This run uses the ASAP7 PDK with modified .lib files. The gates' delay, capacitance and power values were changed, so the results differ from those of the original ASAP7. The other PDK files (.lef, .gds, wire RC) are unchanged.

[src/rtl/debug_probe_pkg.sv]
// Shared types and constants for the debug probe multiplexer and its helpers.
package debug_probe_pkg;

    typedef enum logic [1:0] {
        LED_DIRECT    = 2'd0,
        LED_STRETCH   = 2'd1,
        LED_TOGGLE    = 2'd2,
        LED_HEARTBEAT = 2'd3
    } led_mode_e;

    localparam int SEL_W           = 8;
    localparam int SEL_SPAN        = 256;
    localparam int DEF_STRETCH_CYC = 2000000;
    localparam int DEF_HB_HALF     = 10000000;

endpackage

[src/rtl/probe_pulse_stretcher.sv]
// Retriggerable pulse stretcher: a trigger holds out high for HOLD_CYC clocks,
// and a new trigger during the hold restarts the full interval.
module probe_pulse_stretcher
    import debug_probe_pkg::*;
#(
    parameter int HOLD_CYC = DEF_STRETCH_CYC
) (
    input  logic clk_20mhz,
    input  logic rst_n_20mhz,
    input  logic trig,
    input  logic flush,
    output logic out
);

    localparam int CW = (HOLD_CYC > 1) ? $clog2(HOLD_CYC) : 1;

    logic [CW-1:0] cnt_r;

    // Hold counter: loaded with HOLD_CYC-1 so out stays high exactly HOLD_CYC clocks.
    always_ff @(posedge clk_20mhz or negedge rst_n_20mhz) begin
        if (!rst_n_20mhz) begin
            cnt_r <= {CW{1'b0}};
            out   <= 1'b0;
        end else if (flush) begin
            cnt_r <= {CW{1'b0}};
            out   <= 1'b0;
        end else if (trig) begin
            cnt_r <= CW'(HOLD_CYC - 1);
            out   <= 1'b1;
        end else if (cnt_r != {CW{1'b0}}) begin
            cnt_r <= cnt_r - {{(CW-1){1'b0}}, 1'b1};
            out   <= 1'b1;
        end else begin
            cnt_r <= {CW{1'b0}};
            out   <= 1'b0;
        end
    end

endmodule

[src/rtl/debug_probe_mux.sv]
// Routes synchronized probe sources to debug pins and one status LED with
// direct, stretched, toggled and heartbeat-gated display modes plus an edge counter.
module debug_probe_mux
    import debug_probe_pkg::*;
#(
    parameter int NUM_SRC     = 64,
    parameter int NUM_DBG     = 4,
    parameter int STRETCH_CYC = DEF_STRETCH_CYC,
    parameter int HB_HALF     = DEF_HB_HALF,
    parameter int CNT_W       = 16
) (
    input  logic                       clk_20mhz,
    input  logic                       rst_n_20mhz,
    input  logic [NUM_SRC-1:0]         probe_in,
    input  logic [SEL_W-1:0]           led_sel,
    input  logic [1:0]                 led_mode,
    input  logic [SEL_W*NUM_DBG-1:0]   dbg_sel,
    input  logic                       cnt_clr,
    output logic                       STATE_LED1,
    output logic [NUM_DBG-1:0]         DEBUG_SIG,
    output logic [CNT_W-1:0]           edge_cnt
);

    localparam int HB_W = (HB_HALF > 1) ? $clog2(HB_HALF) : 1;

    // Out-of-range indices land in the zero padding above NUM_SRC.
    function automatic logic sel_bit(input logic [NUM_SRC-1:0] vec,
                                     input logic [SEL_W-1:0]   idx);
        logic [SEL_SPAN-1:0] ext;
        ext = SEL_SPAN'(vec);
        return ext[idx];
    endfunction

    logic [NUM_SRC-1:0] sync1_r;
    logic [NUM_SRC-1:0] sync2_r;
    logic [SEL_W-1:0]   sel_hist_r;
    led_mode_e          mode_hist_r;
    led_mode_e          mode_s;
    logic               src_s;
    logic               src_d_r;
    logic               primed_r;
    logic               cfg_chg_s;
    logic               edge_s;
    logic               toggle_r;
    logic               toggle_next_s;
    logic               stretch_out_s;
    logic               led_next_s;
    logic [NUM_DBG-1:0] dbg_next_s;
    logic [HB_W-1:0]    hb_cnt_r;
    logic               hb_phase_r;

    // Two-flop synchronizer for every asynchronous probe source.
    always_ff @(posedge clk_20mhz or negedge rst_n_20mhz) begin
        if (!rst_n_20mhz) begin
            sync1_r <= {NUM_SRC{1'b0}};
            sync2_r <= {NUM_SRC{1'b0}};
        end else begin
            sync1_r <= probe_in;
            sync2_r <= sync1_r;
        end
    end

    // LED source selection, config-change detection and edge qualification.
    always_comb begin
        mode_s    = led_mode_e'(led_mode);
        src_s     = sel_bit(sync2_r, led_sel);
        cfg_chg_s = (led_sel != sel_hist_r) || (mode_s != mode_hist_r);
        edge_s    = src_s & ~src_d_r & primed_r & ~cfg_chg_s;
        if (cfg_chg_s) begin
            toggle_next_s = 1'b0;
        end else begin
            toggle_next_s = toggle_r ^ edge_s;
        end
    end

    // LED next-state per display mode.
    always_comb begin
        led_next_s = 1'b0;
        case (mode_s)
            LED_DIRECT:    led_next_s = src_s;
            LED_STRETCH:   led_next_s = stretch_out_s;
            LED_TOGGLE:    led_next_s = toggle_next_s;
            LED_HEARTBEAT: led_next_s = src_s & hb_phase_r;
            default:       led_next_s = 1'b0;
        endcase
    end

    // Per-pin debug source selection.
    always_comb begin
        dbg_next_s = {NUM_DBG{1'b0}};
        for (int k = 0; k < NUM_DBG; k++) begin
            dbg_next_s[k] = sel_bit(sync2_r, dbg_sel[k*SEL_W +: SEL_W]);
        end
    end

    probe_pulse_stretcher #(
        .HOLD_CYC    (STRETCH_CYC)
    ) u_stretch (
        .clk_20mhz   (clk_20mhz),
        .rst_n_20mhz (rst_n_20mhz),
        .trig        (edge_s),
        .flush       (cfg_chg_s),
        .out         (stretch_out_s)
    );

    // Edge history, config history, toggle state and saturating edge counter.
    always_ff @(posedge clk_20mhz or negedge rst_n_20mhz) begin
        if (!rst_n_20mhz) begin
            src_d_r     <= 1'b0;
            primed_r    <= 1'b0;
            sel_hist_r  <= {SEL_W{1'b0}};
            mode_hist_r <= LED_DIRECT;
            toggle_r    <= 1'b0;
            edge_cnt    <= {CNT_W{1'b0}};
        end else begin
            src_d_r     <= src_s;
            primed_r    <= 1'b1;
            sel_hist_r  <= led_sel;
            mode_hist_r <= mode_s;
            toggle_r    <= toggle_next_s;
            if (cnt_clr || cfg_chg_s) begin
                edge_cnt <= {CNT_W{1'b0}};
            end else if (edge_s && (edge_cnt != {CNT_W{1'b1}})) begin
                edge_cnt <= edge_cnt + {{(CNT_W-1){1'b0}}, 1'b1};
            end else begin
                edge_cnt <= edge_cnt;
            end
        end
    end

    // Free-running heartbeat; deliberately independent of select/mode changes.
    always_ff @(posedge clk_20mhz or negedge rst_n_20mhz) begin
        if (!rst_n_20mhz) begin
            hb_cnt_r   <= {HB_W{1'b0}};
            hb_phase_r <= 1'b0;
        end else if (hb_cnt_r == HB_W'(HB_HALF - 1)) begin
            hb_cnt_r   <= {HB_W{1'b0}};
            hb_phase_r <= ~hb_phase_r;
        end else begin
            hb_cnt_r   <= hb_cnt_r + {{(HB_W-1){1'b0}}, 1'b1};
            hb_phase_r <= hb_phase_r;
        end
    end

    // Registered output pins.
    always_ff @(posedge clk_20mhz or negedge rst_n_20mhz) begin
        if (!rst_n_20mhz) begin
            STATE_LED1 <= 1'b0;
            DEBUG_SIG  <= {NUM_DBG{1'b0}};
        end else begin
            STATE_LED1 <= led_next_s;
            DEBUG_SIG  <= dbg_next_s;
        end
    end

endmodule

[config.mk]
export PLATFORM = asap7
export DESIGN_NAME = debug_probe_mux
export DESIGN_NICKNAME = d
export VERILOG_FILES = /design/src/rtl/debug_probe_pkg.sv /design/src/rtl/probe_pulse_stretcher.sv /design/src/rtl/debug_probe_mux.sv
export SDC_FILE = /design/constraint.sdc
export NUM_CORES = 1
export LEC_CHECK = 0
export BUFFER_PORTS_ARGS = -buffer_cell BUFx2_ASAP7_75t_R
export CORE_MARGIN = 0.75
export CORE_UTILIZATION = 65
export CORNER = TC
export CTS_BUF_LIST = BUFx8_ASAP7_75t_R
export DETAILED_ROUTE_END_ITERATION = 8
export PLACE_DENSITY = 0.88
export SETUP_SLACK_MARGIN = 10.0
export SYNTH_ARGS = -nofsm -noshare
export SYNTH_HDL_FRONTEND = slang
export SYNTH_HIERARCHICAL = 1
export SYNTH_MINIMUM_KEEP_SIZE = 0
export SYNTH_SLANG_ARGS = --single-unit
export TC_NLDM_LIB_FILES = /design/modified/asap7sc7p5t_AO_RVT_TT_nldm_211120.lib /design/modified/asap7sc7p5t_INVBUF_RVT_TT_nldm_220122.lib /design/modified/asap7sc7p5t_OA_RVT_TT_nldm_211120.lib /design/modified/asap7sc7p5t_SIMPLE_RVT_TT_nldm_211120.lib /design/modified/asap7sc7p5t_SEQ_RVT_TT_nldm_220123.lib
[constraint.sdc]
# times in ps, capacitances in fF
create_clock -name clk_20mhz -period 690 [get_ports clk_20mhz]
set_input_delay 69 -clock clk_20mhz [delete_from_list [all_inputs] [get_ports clk_20mhz]]
set_output_delay 69 -clock clk_20mhz [all_outputs]
set_load 2 [all_outputs]
[asap7_excerpts/config.mk]
# Some lines of asap7/config.mk
# The design's config.mk overrides what is set with ?=.
export DONT_USE_CELLS          = *x1p*_ASAP7* *xp*_ASAP7*
export DONT_USE_CELLS          += SDF* ICG*
export MIN_ROUTING_LAYER       ?= M2
export MIN_CLK_ROUTING_LAYER   ?= M4
export MAX_ROUTING_LAYER       ?= M7
[asap7_excerpts/tech.lef]
# Some lines of asap7/lef/asap7_tech_1x_201209.lef
LAYER M2
  TYPE ROUTING ;
  DIRECTION HORIZONTAL ;
  WIDTH 0.018 ;
  PITCH 0.045 0.036 ;
END M2
LAYER M3
  TYPE ROUTING ;
  DIRECTION VERTICAL ;
  PITCH 0.036 ;
  WIDTH 0.018 ;
END M3
LAYER M4
  TYPE ROUTING ;
  DIRECTION HORIZONTAL ;
  PITCH 0.048 ;
  WIDTH 0.024 ;
END M4
LAYER M5
  TYPE ROUTING ;
  DIRECTION VERTICAL ;
  PITCH 0.048 ;
  WIDTH 0.024 ;
END M5
LAYER M6
  TYPE ROUTING ;
  DIRECTION HORIZONTAL ;
  PITCH 0.064 ;
  WIDTH 0.032 ;
END M6
LAYER M7
  TYPE ROUTING ;
  DIRECTION VERTICAL ;
  PITCH 0.064 ;
  WIDTH 0.032 ;
  TYPE ROUTING ;
  DIRECTION VERTICAL ;
END M7
# Some lines of asap7/lef/asap7sc7p5t_28_R_1x_220121a.lef
SITE asap7sc7p5t
  CLASS CORE ;
  SIZE 0.054 BY 0.270 ;
END asap7sc7p5t
[asap7_excerpts/setRC.tcl]
# Some lines of asap7/setRC.tcl
# Resistance in kohm and capacitance in fF, per um of wire. Final timing uses extracted values instead.
set_layer_rc -layer M2 -resistance 4.62311E-02 -capacitance 1.84542E-01
set_layer_rc -layer M3 -resistance 3.63251E-02 -capacitance 1.53955E-01
set_layer_rc -layer M4 -resistance 2.03083E-02 -capacitance 1.89434E-01
set_layer_rc -layer M5 -resistance 1.93005E-02 -capacitance 1.71593E-01
set_layer_rc -layer M6 -resistance 1.18619E-02 -capacitance 1.76146E-01
set_layer_rc -layer M7 -resistance 1.25311E-02 -capacitance 1.47030E-01
set_wire_rc -signal -resistance 3.23151E-02 -capacitance 1.73323E-01
set_wire_rc -clock -resistance 5.13971E-02 -capacitance 1.44549E-01
[asap7_excerpts/modified/cells.lib]
/* modified .lib: these are not the original PDK's values */
/* Excerpt of the modified library that the flow read. It holds, for a selection of cell families,
   the type with the most instances after synthesis (run 1). Some cells of the worst setup path
   after layout (run 1) are included. Some of that path's arcs have their delay table, with only the
   index points near the path's slews and loads. Where several tables fit an arc's edges, the
   slowest sets its delay; tables that set no delay on this path are left out. The other tables are
   samples, cut to their first index points. Units and nominal conditions, the same in each file,
   are given once. Everything else is left out. */
/* /design/modified/asap7sc7p5t_AO_RVT_TT_nldm_211120.lib (modified) */
library (asap7sc7p5t_AO_RVT_TT_nldm_211120) {
  delay_model : table_lookup;
  capacitive_load_unit (1,ff);
  leakage_power_unit : "1pW";
  time_unit : "1ps";
  voltage_unit : "1V";
  nom_voltage : 0.7;
  lu_table_template (delay_template_7x7_x1) {
    variable_1 : input_net_transition;
    variable_2 : total_output_net_capacitance;
  }
  cell (AO21x1_ASAP7_75t_R) {
    area : 0.08748;
    leakage_power () {
      value : 75.2265;
    }
    pin (Y) {
      direction : output;
      function : "(A1 * A2) + (B)";
      timing () {
        related_pin : "B";
        timing_sense : positive_unate;
        timing_type : combinational;
        when : "(!A1 * A2)";
        cell_fall (delay_template_7x7_x1) {
          index_1 ("10, 20, 40");
          index_2 ("0.72, 1.44, 2.88");
          values ( \
            "13.8968, 15.8192, 19.1352", \
            "15.509, 17.4186, 20.7401", \
            "18.2333, 20.2073, 23.5828" \
          );
        }
      }
    }
    pin (A1) {
      direction : input;
      capacitance : 0.522663;
    }
    pin (A2) {
      direction : input;
      capacitance : 0.535819;
    }
    pin (B) {
      direction : input;
      capacitance : 0.536493;
    }
  }
}
/* /design/modified/asap7sc7p5t_INVBUF_RVT_TT_nldm_220122.lib (modified) */
library (asap7sc7p5t_INVBUF_RVT_TT_nldm_211120) {
  lu_table_template (delay_template_7x7_x1) {
    variable_1 : input_net_transition;
    variable_2 : total_output_net_capacitance;
  }
  cell (BUFx2_ASAP7_75t_R) {
    area : 0.0729;
    leakage_power () {
      value : 87.3126;
    }
    pin (Y) {
      direction : output;
      function : "A";
      timing () {
        related_pin : "A";
        timing_sense : positive_unate;
        timing_type : combinational;
        cell_rise (delay_template_7x7_x1) {
          index_1 ("5, 10");
          index_2 ("46.08, 92.16");
          values ( \
            "98.0499, 181.87", \
            "99.6608, 183.481" \
          );
        }
      }
    }
    pin (A) {
      direction : input;
      capacitance : 0.486194;
    }
  }
  cell (INVx1_ASAP7_75t_R) {
    area : 0.04374;
    leakage_power () {
      value : 32.23;
    }
    pin (Y) {
      direction : output;
      function : "!A";
    }
    pin (A) {
      direction : input;
      capacitance : 0.564134;
    }
  }
  cell (INVx2_ASAP7_75t_R) {
    area : 0.05832;
    pin (Y) {
      direction : output;
      function : "!A";
      timing () {
        related_pin : "A";
        timing_sense : negative_unate;
        timing_type : combinational;
        cell_rise (delay_template_7x7_x1) {
          index_1 ("20, 40, 80");
          index_2 ("5.76, 11.52");
          values ( \
            "22.0273, 34.0397", \
            "29.4799, 41.9762", \
            "40.3863, 57.1011" \
          );
        }
      }
    }
    pin (A) {
      direction : input;
      capacitance : 1.08546;
    }
  }
}
/* /design/modified/asap7sc7p5t_OA_RVT_TT_nldm_211120.lib (modified) */
library (asap7sc7p5t_OA_RVT_TT_nldm_211120) {
  lu_table_template (delay_template_7x7_x1) {
    variable_1 : input_net_transition;
    variable_2 : total_output_net_capacitance;
  }
  power_lut_template (power_template_7x7_x1) {
    variable_1 : input_transition_time;
    variable_2 : total_output_net_capacitance;
  }
  cell (OA211x2_ASAP7_75t_R) {
    area : 0.11664;
    leakage_power () {
      value : 98.2365;
    }
    pin (Y) {
      direction : output;
      function : "(A1 * B * C) + (A2 * B * C)";
      internal_power () {
        related_pin : "C";
        when : "(!A1 * A2 * B)";
        rise_power (power_template_7x7_x1) {
          index_1 ("5, 10, 20");
          index_2 ("1.44, 2.88, 5.76");
          values ( \
            "0.211643, 0.218595, 0.227477", \
            "0.209426, 0.216535, 0.226027", \
            "0.207848, 0.214411, 0.223332" \
          );
        }
      }
    }
    pin (A1) {
      direction : input;
      capacitance : 0.390474;
    }
    pin (A2) {
      direction : input;
      capacitance : 0.413526;
    }
    pin (B) {
      direction : input;
      capacitance : 0.31505;
    }
    pin (C) {
      direction : input;
      capacitance : 0.323563;
    }
  }
  cell (OA21x2_ASAP7_75t_R) {
    area : 0.10206;
    pin (Y) {
      direction : output;
      function : "(A1 * B) + (A2 * B)";
      timing () {
        related_pin : "A1";
        timing_sense : positive_unate;
        timing_type : combinational;
        cell_fall (delay_template_7x7_x1) {
          index_1 ("10, 20");
          index_2 ("2.88, 5.76, 11.52");
          values ( \
            "19.1577, 23.0065, 29.7548", \
            "20.8458, 24.6969, 31.4482" \
          );
        }
      }
    }
    pin (A1) {
      direction : input;
      capacitance : 0.443747;
    }
    pin (A2) {
      direction : input;
      capacitance : 0.467913;
    }
    pin (B) {
      direction : input;
      capacitance : 0.458123;
    }
  }
}
/* /design/modified/asap7sc7p5t_SIMPLE_RVT_TT_nldm_211120.lib (modified) */
library (asap7sc7p5t_SIMPLE_RVT_TT_nldm_211120) {
  lu_table_template (delay_template_7x7_x1) {
    variable_1 : input_net_transition;
    variable_2 : total_output_net_capacitance;
  }
  power_lut_template (power_template_7x7_x1) {
    variable_1 : input_transition_time;
    variable_2 : total_output_net_capacitance;
  }
  cell (AND3x1_ASAP7_75t_R) {
    area : 0.08748;
    leakage_power () {
      value : 98.7448;
    }
    pin (Y) {
      direction : output;
      function : "(A * B * C)";
    }
    pin (A) {
      direction : input;
      capacitance : 0.572062;
    }
    pin (B) {
      direction : input;
      capacitance : 0.536425;
    }
    pin (C) {
      direction : input;
      capacitance : 0.535721;
    }
  }
  cell (AND4x1_ASAP7_75t_R) {
    area : 0.10206;
    pin (Y) {
      direction : output;
      function : "(A * B * C * D)";
      timing () {
        related_pin : "A";
        timing_sense : positive_unate;
        timing_type : combinational;
        cell_rise (delay_template_7x7_x1) {
          index_1 ("40, 80");
          index_2 ("0.72, 1.44");
          values ( \
            "28.9833, 32.424", \
            "34.8827, 38.3412" \
          );
        }
      }
    }
    pin (A) {
      direction : input;
      capacitance : 0.576781;
    }
    pin (B) {
      direction : input;
      capacitance : 0.535945;
    }
    pin (C) {
      direction : input;
      capacitance : 0.532825;
    }
    pin (D) {
      direction : input;
      capacitance : 0.550746;
    }
  }
  cell (NAND2x1_ASAP7_75t_R) {
    area : 0.08748;
    leakage_power () {
      value : 65.6896;
    }
    pin (Y) {
      direction : output;
      function : "(!A) + (!B)";
      timing () {
        related_pin : "A";
        timing_sense : negative_unate;
        timing_type : combinational;
        cell_rise (delay_template_7x7_x1) {
          index_1 ("5, 10");
          index_2 ("0.72, 1.44, 2.88");
          values ( \
            "6.22626, 8.00478, 11.4737", \
            "7.2555, 9.0924, 12.5497" \
          );
        }
      }
      internal_power () {
        related_pin : "B";
        rise_power (power_template_7x7_x1) {
          index_1 ("5, 10, 20");
          index_2 ("0.72, 1.44, 2.88");
          values ( \
            "0.182261, 0.189512, 0.195384", \
            "0.175091, 0.180771, 0.187342", \
            "0.167998, 0.17232, 0.178867" \
          );
        }
      }
    }
    pin (A) {
      direction : input;
      capacitance : 0.970379;
    }
    pin (B) {
      direction : input;
      capacitance : 0.970524;
    }
  }
  cell (NOR2x1_ASAP7_75t_R) {
    area : 0.08748;
    leakage_power () {
      value : 68.9328;
    }
    pin (Y) {
      direction : output;
      function : "(!A * !B)";
      timing () {
        related_pin : "A";
        timing_sense : negative_unate;
        timing_type : combinational;
        cell_fall (delay_template_7x7_x1) {
          index_1 ("160, 320");
          index_2 ("0.72, 1.44, 2.88");
          values ( \
            "24.1595, 29.0894, 37.423", \
            "33.0845, 39.6909, 50.841" \
          );
        }
      }
    }
    pin (A) {
      direction : input;
      capacitance : 0.75102;
    }
    pin (B) {
      direction : input;
      capacitance : 0.762885;
    }
  }
  cell (OR3x1_ASAP7_75t_R) {
    area : 0.08748;
    leakage_power () {
      value : 103.726;
    }
    pin (Y) {
      direction : output;
      function : "(A) + (B) + (C)";
      timing () {
        related_pin : "A";
        timing_sense : positive_unate;
        timing_type : combinational;
        cell_fall (delay_template_7x7_x1) {
          index_1 ("10, 20, 40");
          index_2 ("0.72, 1.44");
          values ( \
            "18.4821, 20.9631", \
            "20.4626, 22.9376", \
            "24.2384, 26.7694" \
          );
        }
      }
    }
    pin (A) {
      direction : input;
      capacitance : 0.455462;
    }
    pin (B) {
      direction : input;
      capacitance : 0.425858;
    }
    pin (C) {
      direction : input;
      capacitance : 0.426078;
    }
  }
  cell (TIEHIx1_ASAP7_75t_R) {
    area : 0.04374;
    leakage_power () {
      value : 0.543636;
    }
    pin (H) {
      direction : output;
      function : "1";
    }
  }
  cell (XOR2x2_ASAP7_75t_R) {
    area : 0.16038;
    leakage_power () {
      value : 150.756;
    }
    pin (Y) {
      direction : output;
      function : "(A * !B) + (!A * B)";
      timing () {
        related_pin : "A";
        timing_sense : positive_unate;
        timing_type : combinational;
        when : "!B";
        cell_rise (delay_template_7x7_x1) {
          index_1 ("5, 10, 20");
          index_2 ("1.44, 2.88, 5.76");
          values ( \
            "20.1577, 23.5763, 29.4353", \
            "21.2133, 24.6296, 30.4885", \
            "23.1706, 26.571, 32.4094" \
          );
        }
      }
    }
    pin (A) {
      direction : input;
      capacitance : 0.699836;
    }
    pin (B) {
      direction : input;
      capacitance : 0.738744;
    }
  }
}
/* /design/modified/asap7sc7p5t_SEQ_RVT_TT_nldm_220123.lib (modified) */
library (asap7sc7p5t_SEQ_RVT_TT_nldm_220123) {
  lu_table_template (delay_template_7x7) {
    variable_1 : input_net_transition;
    variable_2 : total_output_net_capacitance;
  }
  power_lut_template (passive_power_template_7x1) {
    variable_1 : input_transition_time;
  }
  cell (DFFASRHQNx1_ASAP7_75t_R) {
    area : 0.37908;
    leakage_power () {
      value : 378.007;
    }
    pin (QN) {
      direction : output;
      function : "IQN";
      timing () {
        related_pin : "CLK";
        timing_sense : non_unate;
        timing_type : rising_edge;
        cell_rise (delay_template_7x7) {
          index_1 ("5, 10");
          index_2 ("0.72, 1.44, 2.88");
          values ( \
            "48.7217, 53.649, 61.7515", \
            "50.3602, 55.2858, 63.3939" \
          );
        }
      }
    }
    pin (CLK) {
      direction : input;
      capacitance : 0.351803;
      internal_power () {
        when : "(!D * !RESETN * !SETN * !QN)";
        rise_power (passive_power_template_7x1) {
          index_1 ("5, 10");
          values ( \
            "0.250993, 0.248262" \
          );
        }
      }
    }
    pin (D) {
      direction : input;
      capacitance : 0.426876;
    }
    pin (RESETN) {
      direction : input;
      capacitance : 0.56224;
    }
    pin (SETN) {
      direction : input;
      capacitance : 0.820382;
    }
    ff (IQN,IQNN) {
      clear : "!SETN";
      clocked_on : "CLK";
      next_state : "!D";
      preset : "!RESETN";
    }
  }
}
Results with the modified .lib:
# ---- Use of the excerpt's cells after synthesis (run 1)
# cell_type n area_um2
set synth_cell_usage {}
lappend synth_cell_usage {DFFASRHQNx1 209 79.228}
lappend synth_cell_usage {INVx1 170 7.436}
lappend synth_cell_usage {NAND2x1 154 13.472}
lappend synth_cell_usage {OA211x2 152 17.729}
lappend synth_cell_usage {OR3x1 81 7.086}
lappend synth_cell_usage {AO21x1 75 6.561}
lappend synth_cell_usage {BUFx2 74 5.395}
lappend synth_cell_usage {AND3x1 44 3.849}
lappend synth_cell_usage {NOR2x1 44 3.849}
lappend synth_cell_usage {XOR2x2 23 3.689}
lappend synth_cell_usage {OA21x2 18 1.837}
lappend synth_cell_usage {AND4x1 14 1.429}
lappend synth_cell_usage {INVx2 2 0.117}
lappend synth_cell_usage {TIEHIx1 2 0.087}
lappend synth_cell_usage {{types not in the excerpt (31)} 142 18.196}
lappend synth_cell_usage {total 1204 169.959}

# ---- Slew, load and delay along the final worst setup path (run 1)
# With extracted wires. A load is pins plus wire; the timer also models wire resistance, so a delay can differ from the table's value at that load.
dict set report layout_launch {
  kind {input port to flip-flop}
  port_arrival_ps 69.0
}
# cell_type arc edge_in_out wire_delay_in_ps in_slew_ps fanout load_fF cell_delay_ps
set layout_arcs {}
lappend layout_arcs {BUFx2 A->Y rise->rise 0.1 0.2 66 48.64 86.8}
lappend layout_arcs {NOR2x1 A->Y rise->fall 27.7 235.7 1 0.73 28.4}
lappend layout_arcs {AO21x1 B->Y fall->fall 0.1 30.7 1 0.60 16.6}
lappend layout_arcs {AO222x2 A2->Y fall->fall 0.0 8.4 2 2.02 29.0}
lappend layout_arcs {OR3x1 A->Y fall->fall 0.3 11.5 2 1.37 20.9}
lappend layout_arcs {AND5x1 E->Y fall->fall 0.1 11.4 4 2.67 25.8}
lappend layout_arcs {OA21x2 A1->Y fall->fall 0.4 18.8 9 7.42 25.8}
lappend layout_arcs {INVx2 A->Y fall->rise 1.5 22.7 9 9.96 30.8}
lappend layout_arcs {AND4x1 A->Y rise->rise 1.0 52.7 1 1.03 32.3}
lappend layout_arcs {AOI21x1 A2->Y rise->fall 0.1 14.7 5 2.85 10.2}
lappend layout_arcs {OA31x2 B1->Y fall->fall 0.3 20.3 1 0.49 19.6}
dict set report layout_path_end {
  t_arrival_ps 427.0
  required_time_ps 755.3
  setup_slack_ps 328.2
}

Results with the modified .lib:
==> impl_metrics.tcl, run 1 <==
set metrics [dict create \
    route.vias.total 12470 \
    grt_first_pass_wirelength_microns 5720 \
    arrival_ps 427 \
    crit_required_ps 755 \
    timing.slew.headroom_pct 21.3 \
    numCtsBuffers 23 \
    drt-m2-wl_microns 1140 \
    outcome "complete, no violations" \
    netlist_area_sq_um 170 \
    yosys_warnings 33 \
    reg2reg_to "hb_cnt_r[22]$_DFF_PN0_" \
    drt_pass1_iterations 4 \
    setup_ws_ps 328 \
    ant_nets 0 \
    fin_crit_ps 362 \
    synthCells 1204 \
    rr_startpoint "hb_cnt_r[0]$_DFF_PN0_" \
    powerDensity_nw_per_um2 3580 \
    clkSinkCount 209 \
    via_per_inst 7.43 \
    wire_per_inst_microns 2.17 \
    max_freq_mhz 2760 \
    final_nets 1652 \
    p_leak_nw 117 \
    tns_ps 0 \
    clkLatencyLatePin_ps 74 \
    setup_viol 0 \
    dieWidth_microns 17.7 \
    n_antenna_cell 0 \
    first_iter_violations 435 \
    routed_wl_microns 3640 \
    synth.distinct_cells 45 \
    pre_cts_slack_ps 262 \
    grt_pass1_vias 11244 \
    slew_viol_final 0 \
    critPathMaxStageDelay_ps 87 \
    cpMaxStageDelayCell "BUFx2" \
    io_buffer_count 129 \
    path_cells "BUFx2 -> NOR2x1 -> AO21x1 -> AO222x2 -> OR3x1 -> AND5x1 -> OA21x2 -> INVx2 -> AND4x1 -> AOI21x1 -> OA31x2" \
    hold_ws_ps 0.360 \
    die_h_microns 17.7 \
    grt_usage_pct 13.9 \
    r2r_slack_ps 361 \
    grt_max_degree 149 \
    htreeDepth 1 \
    clkTransAtPathRegs_ps 14 \
    critPathMaxFanout 66 \
    worstMarginPinSlew_ps 252 \
    drc 0 \
    core_sq_um 257 \
    drive_above_1_share_pct 31.2 \
    grt_overflow 0 \
    clock-skew-final_ps 5.55 \
    crit_type "in2reg" \
    min_period_over_period_pct 52.4 \
    start_util_pct 66.1 \
    instances_no_fill 1678 \
    cap_violations 0 \
    die-area_sq_um 312 \
    ir_worst_vdd_uv 2330 \
    cts_root_buf "BUFx8" \
    cp-end-kind "flip-flop" \
    cts_tree "done" \
    avgSynthCellArea_sq_um 0.141 \
    holdCritPathClass "in2async" \
    clk_path_buf_depth 3 \
    synth_seq_area_share_pct 46.6 \
    final_util_pct 76.1 \
    rows 59 \
    area_growth_pct 15.1 \
    finalHoldViolations 0 \
    num-fill-cells 1206 \
    dp_hpwl_microns 2590 \
    wl_m4_microns 533 \
    start_kind "primary input" \
    worstRegToRegCells 7 \
    dp.cells 1570 \
    ys_ff_latch 209 \
    dr_wl_m3_microns 1810 \
    place_congestion 0.609 \
    io_pins 130 \
    rsz0062_at_grt "false" \
]
## cells by family (layout without fill, tap and decap cells)
| family | Yosys count | in the layout | share of synthesized area, % |
|---|---|---|---|
| xor+xnor | 35 | 35 | 3.32 |
| other cells | 2 | 210 | 0.0515 |
| flops | 209 | 209 | 46.6 |
| simple gates | 406 | 406 | 22.1 |
| buf+inv | 262 | 410 | 8.77 |
| compound gates | 290 | 290 | 19.1 |
## registers in the layout, summed over array words and instances, names as in the netlist, 2 cells and up
register,cells
sync1_r,64
sync2_r,64
hb_cnt_r,24
u_stretch/cnt_r,21
edge_cnt,16
sel_hist_r,8
DEBUG_SIG,4
mode_hist_r,2
## worst max-delay path by stage
stage / startpoint / to / depth (start not counted)
after global routing: led_sel[0] / u_stretch/cnt_r[18]$_DFF_PN0_ / 11
after floorplan: led_sel[0] / u_stretch/cnt_r[17]$_DFF_PN0_ / 13
after CTS: led_sel[0] / u_stretch/cnt_r[18]$_DFF_PN0_ / 11
after global placement: led_sel[0] / u_stretch/cnt_r[18]$_DFF_PN0_ / 11
final: led_sel[0] / u_stretch/cnt_r[17]$_DFF_PN0_ / 11
after detailed placement: led_sel[0] / u_stretch/cnt_r[18]$_DFF_PN0_ / 11
## cell usage after synthesis (all sizes together)
master	n	share of area, %
AND2	22	1.1
AND3	47	2.6
AND4	16	0.98
AND5	9	0.93
AO21	76	3.9
AO211	1	0.14
AO22	1	0.077
AO221	1	0.086
AO222	2	0.21
AO31	3	0.41
AO32	1	0.069
AOI21	15	1.0
AOI211	2	0.21
AOI221	2	0.24
BUF	90	4.3
DFFASRHQN	209	47
INV	172	4.4
NAND2	154	7.9
NOR2	44	2.3
NOR3	6	0.57
OA21	18	1.1
OA211	152	10
OA31	2	0.26
OAI21	14	0.96
OR2	10	0.53
OR3	81	4.2
OR4	12	0.73
OR5	5	0.34
TIEHI	2	0.051
XNOR2	12	1.1
XOR2	23	2.2
## area by class of cell
class                      count  area, sq um  share of cell area, %
tap                          118         3.44                   1.76
sequential                   209         79.2                   40.5
clock buffer                  32         5.60                   2.86
tie                          210         9.19                   4.69
multi-input combinational    731         75.7                   38.7
timing repair buffer         196         14.4                   7.36
inverter                     172         7.55                   3.86
clock inverter                10        0.510                  0.261
## worst max-delay path: cells and delay by family
| kind | cells | cell delay (ps) |
|---|---|---|
| AO/OA/AOI/OAI | 5 | 101 |
| buffers and inverters | 2 | 118 |
| AND/OR/NAND/NOR | 4 | 108 |
## layer usage
| layer | track usage (%) | share of wire (%) |
|---|---|---|
| M2 | 32.9 | 31 |
| M4 | 3.42 | 15 |
| M6 | 0 | 0 |
| M3 | 28.5 | 50 |
| M7 | 0 | 0 |
| M5 | 3.64 | 4.2 |
## layout by cell type, fill, tap and decap left out, types with 2 or more instances in the layout
master / instances
AND2x2: 22
AND3x1: 44
AND3x4: 2
AND4x1: 14
AND4x2: 2
AND5x1: 6
AND5x2: 3
AO21x1: 75
AO222x2: 2
AO31x2: 3
AOI211x1: 2
AOI21x1: 15
AOI221x1: 2
BUFx2: 194
BUFx8: 32
DFFASRHQNx1: 209
INVx1: 176
INVx2: 5
NAND2x1: 154
NOR2x1: 44
NOR3x1: 6
OA211x2: 152
OA21x2: 18
OA31x2: 2
OAI21x1: 14
OR2x2: 9
OR3x1: 81
OR4x1: 11
OR5x1: 5
TIEHIx1: 210
XNOR2x1: 2
XNOR2x2: 10
XOR2x2: 23
## metrics by stage
step,power [mW],cell area (sq um)
3_5_place_dp,0.383,185
3_3_place_gp,0.381,185
2_1_floorplan,0.356,179
6_report,0.700,196
4_1_cts,0.697,196
5_1_grt,0.720,196
## where the power goes
part,internal [mW],switching (mW)
clock,0.208,0.103
sequential,0.252,0.0107
combinational,0.0686,0.0571
total,0.529,0.171
## repair_timing
action,CTS,global route
gates resized for setup,0,0
hold endpoints to repair,64,2
hold buffers,64,2
setup buffers,0,0
Power figures use the tool's default switching activity.
==> run 2, diff against run 1 <==
--- a/config.mk
+++ b/config.mk
@@ -7,11 +7,11 @@
 export LEC_CHECK = 0
 export BUFFER_PORTS_ARGS = -buffer_cell BUFx2_ASAP7_75t_R
 export CORE_MARGIN = 0.75
-export CORE_UTILIZATION = 65
+export CORE_UTILIZATION = 61
 export CORNER = TC
 export CTS_BUF_LIST = BUFx8_ASAP7_75t_R
 export DETAILED_ROUTE_END_ITERATION = 8
-export PLACE_DENSITY = 0.88
+export PLACE_DENSITY = 0.84
 export SETUP_SLACK_MARGIN = 10.0
 export SYNTH_ARGS = -nofsm -noshare
 export SYNTH_HDL_FRONTEND = slang
==> constraint.sdc (replaced) <==
# times in ps, capacitances in fF
create_clock -name clk_20mhz -period 360 [get_ports clk_20mhz]
set_input_delay 36 -clock clk_20mhz [delete_from_list [all_inputs] [get_ports clk_20mhz]]
set_output_delay 36 -clock clk_20mhz [all_outputs]
set_load 2 [all_outputs]
Results with the modified .lib:
==> impl_metrics.tcl, run 2 (synthesized netlist as in run 1, its figures left out) <==
set metrics [dict create \
    crit_required_ps 418 \
    num-fill-cells 1290 \
    ant_nets 0 \
    critPathMaxFanout 15 \
    multi_input_area_sq_um 75.7 \
    timing.slew.headroom_pct 31.3 \
    setup_viol 0 \
    final_nets 1840 \
    tns_ps 0 \
    place_area_sq_um 187 \
    reg.largest.list "sync1_r: 64 flops, sync2_r: 64 flops, hb_cnt_r: 24 flops" \
    io_buffer_count 129 \
    p_switching_mw 0.353 \
    ir_worst_vdd_uv 5070 \
    outcome "complete, no violations" \
    p_leak_nw 126 \
    grt_max_degree 84 \
    routed_wl_microns 4060 \
    drive_above_1_share_pct 38.6 \
    clk_path_buf_depth 3 \
    grt_pass1_vias 12205 \
    power_frac_comb_pct 21.1 \
    stdcell_area_sq_um 210 \
    worstRegToRegCells 8 \
    cpMostUsedCell "OR4x1" \
    area_growth_pct 23.4 \
    die_h_microns 18.2 \
    n_antenna_cell 0 \
    hold_ws_ps 3.94 \
    grt_overflow 0 \
    crit_type "reg2reg" \
    finalHoldViolations 0 \
    cts_tree "done" \
    die-area_sq_um 331 \
    rows 61 \
    powerDensity_nw_per_um2 6490 \
    rsz0062_at_grt "false" \
    fin_crit_ps 318 \
    holdCritPathClass "in2reg" \
    place_congestion 0.614 \
    power_mw 1.36 \
    arrival_ps 376 \
    switching_share_pct 26.0 \
    start_kind "flip-flop" \
    max_freq_mhz 3140 \
    dp.cells 1591 \
    clkSinkCount 209 \
    final_common_cell "BUFx2" \
    slew_viol_final 0 \
    route.vias.total 13414 \
    htreeDepth 1 \
    dieWidth_microns 18.2 \
    clkTransAtPathRegs_ps 14 \
    cts_root_buf "BUFx8" \
    path_cells "OR5x1 -> OR4x1 -> OR4x1 -> OR4x1 -> INVx1 -> AO211x2 -> OR3x1 -> AND3x2" \
    worstMarginPinSlew_ps 220 \
    min_period_over_period_pct 88.4 \
    grt_usage_pct 14.8 \
    grt_first_pass_wirelength_microns 6230 \
    numCtsBuffers 24 \
    cpMaxStageDelayCell "DFFASRHQNx1" \
    cap_violations 0 \
    register_area_sq_um 79.2 \
    min_path_cells 3 \
    cp-end-kind "flip-flop" \
    instances_no_fill 1869 \
    first_iter_violations 382 \
    layout_common_cells "364 x BUFx2, 210 x TIEHIx1, 209 x DFFASRHQNx1" \
    power_frac_seq_pct 37.0 \
    via_per_inst 7.18 \
    clock-skew-final_ps 6.23 \
    p_int_mw 1.01 \
    clock_power_share_pct 41.9 \
    io_pins 130 \
    post_cts_resized 0 \
    wire_per_inst_microns 2.17 \
    start_util_pct 62.0 \
    dp_hpwl_microns 2630 \
    clkLatencyLatePin_ps 76 \
    drc 0 \
    drt_pass1_iterations 4 \
    core_sq_um 274 \
    critPathMaxStageDelay_ps 73 \
]
-- run 2: cell count changes in the layout (fill, tap and decap cells not counted), sizes merged --
| cell | previous run | this run |
|---|---|---|
| BUF | 228 | 411 |
| INV | 182 | 186 |
-- run 2: path summary, 6_finish.rpt --
check	from	endpoint	slack, ps
max in group asynchronous	rst_n_20mhz	u_stretch/cnt_r[19]$_DFF_PN0_	210
max	edge_cnt[0]$_DFFE_PN0P_	edge_cnt[13]$_DFFE_PN0P_	42
min	led_mode[1]	mode_hist_r[1]$_DFF_PN0_	4
max reg2reg	edge_cnt[0]$_DFFE_PN0P_	edge_cnt[13]$_DFFE_PN0P_	42
min in group asynchronous	rst_n_20mhz	sync1_r[62]$_DFF_PN0_	8
min reg2reg	sync1_r[9]$_DFF_PN0_	sync2_r[9]$_DFF_PN0_	40
-- run 2: timing repair --
action                                 CTS  global route
endpoints found under the hold margin  125             6
setup buffers                            0             0
hold buffers                           232             4
-- run 2: worst max-delay path, delay by kind of cell (launching register included) --
kind	cells	cell delay, ps
compound gates	1	26
simple gates	6	186
flops	1	73
buf+inv	1	13
-- run 2: final cells by class --
class / instances / share of cell area, %
Clock buffer: 28 / 2.34
Tap cell: 122 / 1.70
Inverter: 172 / 3.60
Sequential cell: 209 / 37.8
Tie cell: 210 / 4.38
Clock inverter: 14 / 0.396
Multi-Input combinational cell: 731 / 36.1
Timing Repair Buffer: 383 / 13.7
-- run 2: layer usage --
metal | vias to the layer above | global-route usage, % | wire, microns
M1 | 4900 | - | -
M2 | 7242 | 33.6 | 1260
M3 | 1139 | 33.2 | 2160
M4 | 133 | 2.59 | 520
M5 | 0 | 2.84 | 117
M6 | 0 | 0 | 0
M7 | - | 0 | 0
-- run 2: power groups by stage --
stage | clock network [mW] | registers [mW] | logic (mW)
detailed placement | 0 | 0.511 | 0.227
finish | 0.570 | 0.503 | 0.287
global route | 0.596 | 0.504 | 0.299
floorplan | 0 | 0.500 | 0.183
global placement | 0 | 0.511 | 0.225
CTS | 0.566 | 0.502 | 0.278
-- run 2: stage by stage --
stage / setup WS [ps] / utilization [%]
finish: 41.8 / 76.5
global route: 34.5 / 76.5
CTS: 44.9 / 76.4
detailed placement: 30.1 / 68.2
global placement: 39.2 / 68.2
floorplan: 56.3 / -
==> run 3, diff against run 2 <==
--- a/config.mk
+++ b/config.mk
@@ -6,6 +6,7 @@
 export NUM_CORES = 1
 export LEC_CHECK = 0
 export BUFFER_PORTS_ARGS = -buffer_cell BUFx2_ASAP7_75t_R
+export CAP_MARGIN = 20
 export CORE_MARGIN = 0.75
 export CORE_UTILIZATION = 61
 export CORNER = TC
@@ -15,7 +16,5 @@
 export SETUP_SLACK_MARGIN = 10.0
 export SYNTH_ARGS = -nofsm -noshare
 export SYNTH_HDL_FRONTEND = slang
-export SYNTH_HIERARCHICAL = 1
-export SYNTH_MINIMUM_KEEP_SIZE = 0
 export SYNTH_SLANG_ARGS = --single-unit
 export TC_NLDM_LIB_FILES = /design/modified/asap7sc7p5t_AO_RVT_TT_nldm_211120.lib /design/modified/asap7sc7p5t_INVBUF_RVT_TT_nldm_220122.lib /design/modified/asap7sc7p5t_OA_RVT_TT_nldm_211120.lib /design/modified/asap7sc7p5t_SIMPLE_RVT_TT_nldm_211120.lib /design/modified/asap7sc7p5t_SEQ_RVT_TT_nldm_220123.lib
Results with the modified .lib:
==> impl_metrics.tcl, run 3 <==
set metrics [dict create \
    fin_crit_ps 323 \
    clk_path_buf_depth 3 \
    min_from "cnt_clr" \
    worstMarginPinSlew_ps 268 \
    slew_viol_final 0 \
    ys_ff_latch 209 \
    start_util_pct 62.2 \
    r2r_slack_ps 37 \
    synthCells 1163 \
    start_kind "flip-flop" \
    synth_top_area_share_pct 47.9 \
    synth.area.top_cells "DFFASRHQNx1 48%, OA211x2 10%, NAND2x1 9.0%" \
    io_pins 130 \
    numCtsBuffers 24 \
    clkLatencyLatePin_ps 75 \
    synth_adder_area_share_pct 0 \
    synth_seq_area_share_pct 47.9 \
    final_nets 1799 \
    max_freq_mhz 3100 \
    drt_pass1_iterations 4 \
    dp_hpwl_microns 2430 \
    timing.slew.headroom_pct 16.2 \
    synth_top_area_cell "DFFASRHQNx1" \
    final_util_pct 77.3 \
    drive_above_1_share_pct 39.4 \
    rsz0062_at_grt "false" \
    synth_xor_area_share_pct 4.26 \
    rr_startpoint "edge_cnt[1]$_DFFE_PN0P_" \
    grt_max_degree 95 \
    pre_cts_slack_ps 42.6 \
    finalHoldViolations 0 \
    critPathMaxFanout 10 \
    rows 60 \
    synthTopCellsByCount "209 x DFFASRHQNx1, 171 x NAND2x1, 153 x INVx1" \
    n_antenna_cell 0 \
    crit_type "reg2reg" \
    dp.cells 1550 \
    arrival_ps 377 \
    setup_ws_ps 37.1 \
    routed_wl_microns 3830 \
    grt_first_pass_wirelength_microns 6010 \
    via_per_inst 7.09 \
    dieWidth_microns 18.0 \
    async_reset_ff_share_pct 100 \
    clkTransAtPathRegs_ps 15 \
    cap_violations 0 \
    critPathMaxStageDelay_ps 67 \
    min_path_cells 3 \
    place_congestion 0.604 \
    synthSimpleGateAreaFrac_pct 22.9 \
    core_sq_um 266 \
    setup_viol 0 \
    outcome "complete, no violations" \
    synth_flop_cell "DFFASRHQNx1" \
    hold_end "edge_cnt[1]$_DFFE_PN0P_" \
    wire_per_inst_microns 2.10 \
    avgSynthCellArea_sq_um 0.142 \
    route.vias.total 12958 \
    io_buffer_count 129 \
    p_leak_nw 122 \
    tns_ps 0 \
    cpMostUsedCell "OR4x1" \
    grt_overflow 0 \
    clock-skew-final_ps 5.37 \
    first_iter_violations 409 \
    cts_tree "done" \
    reg2reg_to "edge_cnt[3]$_DFFE_PN0P_" \
    cpMaxStageDelayCell "DFFASRHQNx1" \
    area_growth_pct 24.1 \
    htreeDepth 1 \
    cp-end-kind "flip-flop" \
    synth_comb_area_leader "simple AND/OR/NAND/NOR gates" \
    drc 0 \
    synth_most_common_cell "DFFASRHQNx1" \
    num-fill-cells 1207 \
    layout_common_cells "362 x BUFx2, 210 x TIEHIx1, 209 x DFFASRHQNx1" \
    ir_worst_vdd_uv 5070 \
    min_period_over_period_pct 89.7 \
    post_cts_resized 0 \
    synth.distinct_cells 32 \
    register_area_sq_um 79.2 \
    path_cells "OR4x1 -> OR4x1 -> OR5x1 -> OR3x1 -> NOR2x1 -> AOI211x1 -> BUFx3 -> NAND2x1 -> AND3x1" \
    cts_root_buf "BUFx8" \
    die-area_sq_um 323 \
    die_h_microns 18.0 \
    crit_required_ps 414 \
    holdCritPathClass "in2reg" \
    grt_pass1_vias 12064 \
    final_common_cell "BUFx2" \
    instances_no_fill 1827 \
    ant_nets 0 \
    worstRegToRegCells 9 \
    multi_input_area_sq_um 73.0 \
    grt_usage_pct 14.3 \
    clkSinkCount 209 \
    synth_compound_area_share_pct 17.0 \
    reg.largest.list "sync1_r: 64 flops, sync2_r: 64 flops, hb_cnt_r: 24 flops" \
    netlist_area_sq_um 166 \
    yosys_warnings 1 \
    powerDensity_nw_per_um2 6550 \
]
[run 3: changes by cell type after synthesis, sizes merged, moves of 15 or more]
cell	change
NOR2	-22
OA21	+15
NAND2	+17
AO21	-29
INV	-19
AND3	+20
[run 3: layout make-up]
cell class | instances | share of cell area (%)
Tie cell | 210 | 4.47
Sequential cell | 209 | 38.6
Clock inverter | 16 | 0.447
Inverter | 153 | 3.26
Clock buffer | 27 | 2.30
Multi-Input combinational cell | 714 | 35.6
Timing Repair Buffer | 378 | 13.7
Tap cell | 120 | 1.70
[run 3: logic make-up (layout without fill, tap and decap cells)]
group	count (synthesis)	count (layout)
and+or+nand+nor	419	419
xor gates and xnor gates	44	44
buffers and inverters	239	574
DFF	209	209
AOI/OAI and AO/OA	251	251
other	1	210
[run 3: worst max path at each step]
stage                                         from                      end  slack (ps)  cells after the start
after floorplan              hb_cnt_r[0]$_DFF_PN0_   hb_cnt_r[23]$_DFF_PN0_          64                      8
after global placement                  led_sel[5]  edge_cnt[1]$_DFFE_PN0P_          45                     10
after detailed placement               led_mode[0]  edge_cnt[1]$_DFFE_PN0P_          43                     10
after CTS                 mode_hist_r[0]$_DFF_PN0_  edge_cnt[1]$_DFFE_PN0P_          41                      9
after global routing      mode_hist_r[0]$_DFF_PN0_  edge_cnt[1]$_DFFE_PN0P_          29                      9
final                      edge_cnt[1]$_DFFE_PN0P_  edge_cnt[3]$_DFFE_PN0P_          37                      9
[run 3: worst max-delay path: cells and delay by family, from the launching register on]
family,cells,cell delay (ps)
simple gates,7,174
compound gates,1,22
flops,1,67
buf+inv,1,38
[run 3: where the power goes]
| part | switching, mW | internal, mW | total [mW] |
|---|---|---|---|
| Clock | 0.209 | 0.348 | 0.557 |
| Sequential | 0.0196 | 0.483 | 0.503 |
| Combinational | 0.120 | 0.166 | 0.286 |
| Total | 0.348 | 0.997 | 1.35 |
[run 3: timing repair]
action / in CTS / in global routing
setup buffers: 0 / 0
endpoints found under the hold margin: 105 / 3
hold buffers: 233 / 1
setup endpoints to repair: 0 / 0
[run 3: stage by stage]
step	cell area [sq um]	power (mW)	hold slack (ps)
2_1_floorplan	175	0.685	15.9
3_3_place_gp	183	0.734	40.3
3_5_place_dp	183	0.737	40.4
4_1_cts	205	1.33	0.367
5_1_grt	205	1.38	0.858
6_report	205	1.35	1.94
[run 3: metal layers]
metal / GRT usage [%] / vias up / wire length [microns]
M2: 31.7 / 7033 / 1160
M5: 3.30 / 0 / 125
M7: 0 / - / 0
M4: 3.02 / 120 / 489
M6: 0 / 0 / 0
M3: 32.0 / 1046 / 2060
M1: - / 4759 / -
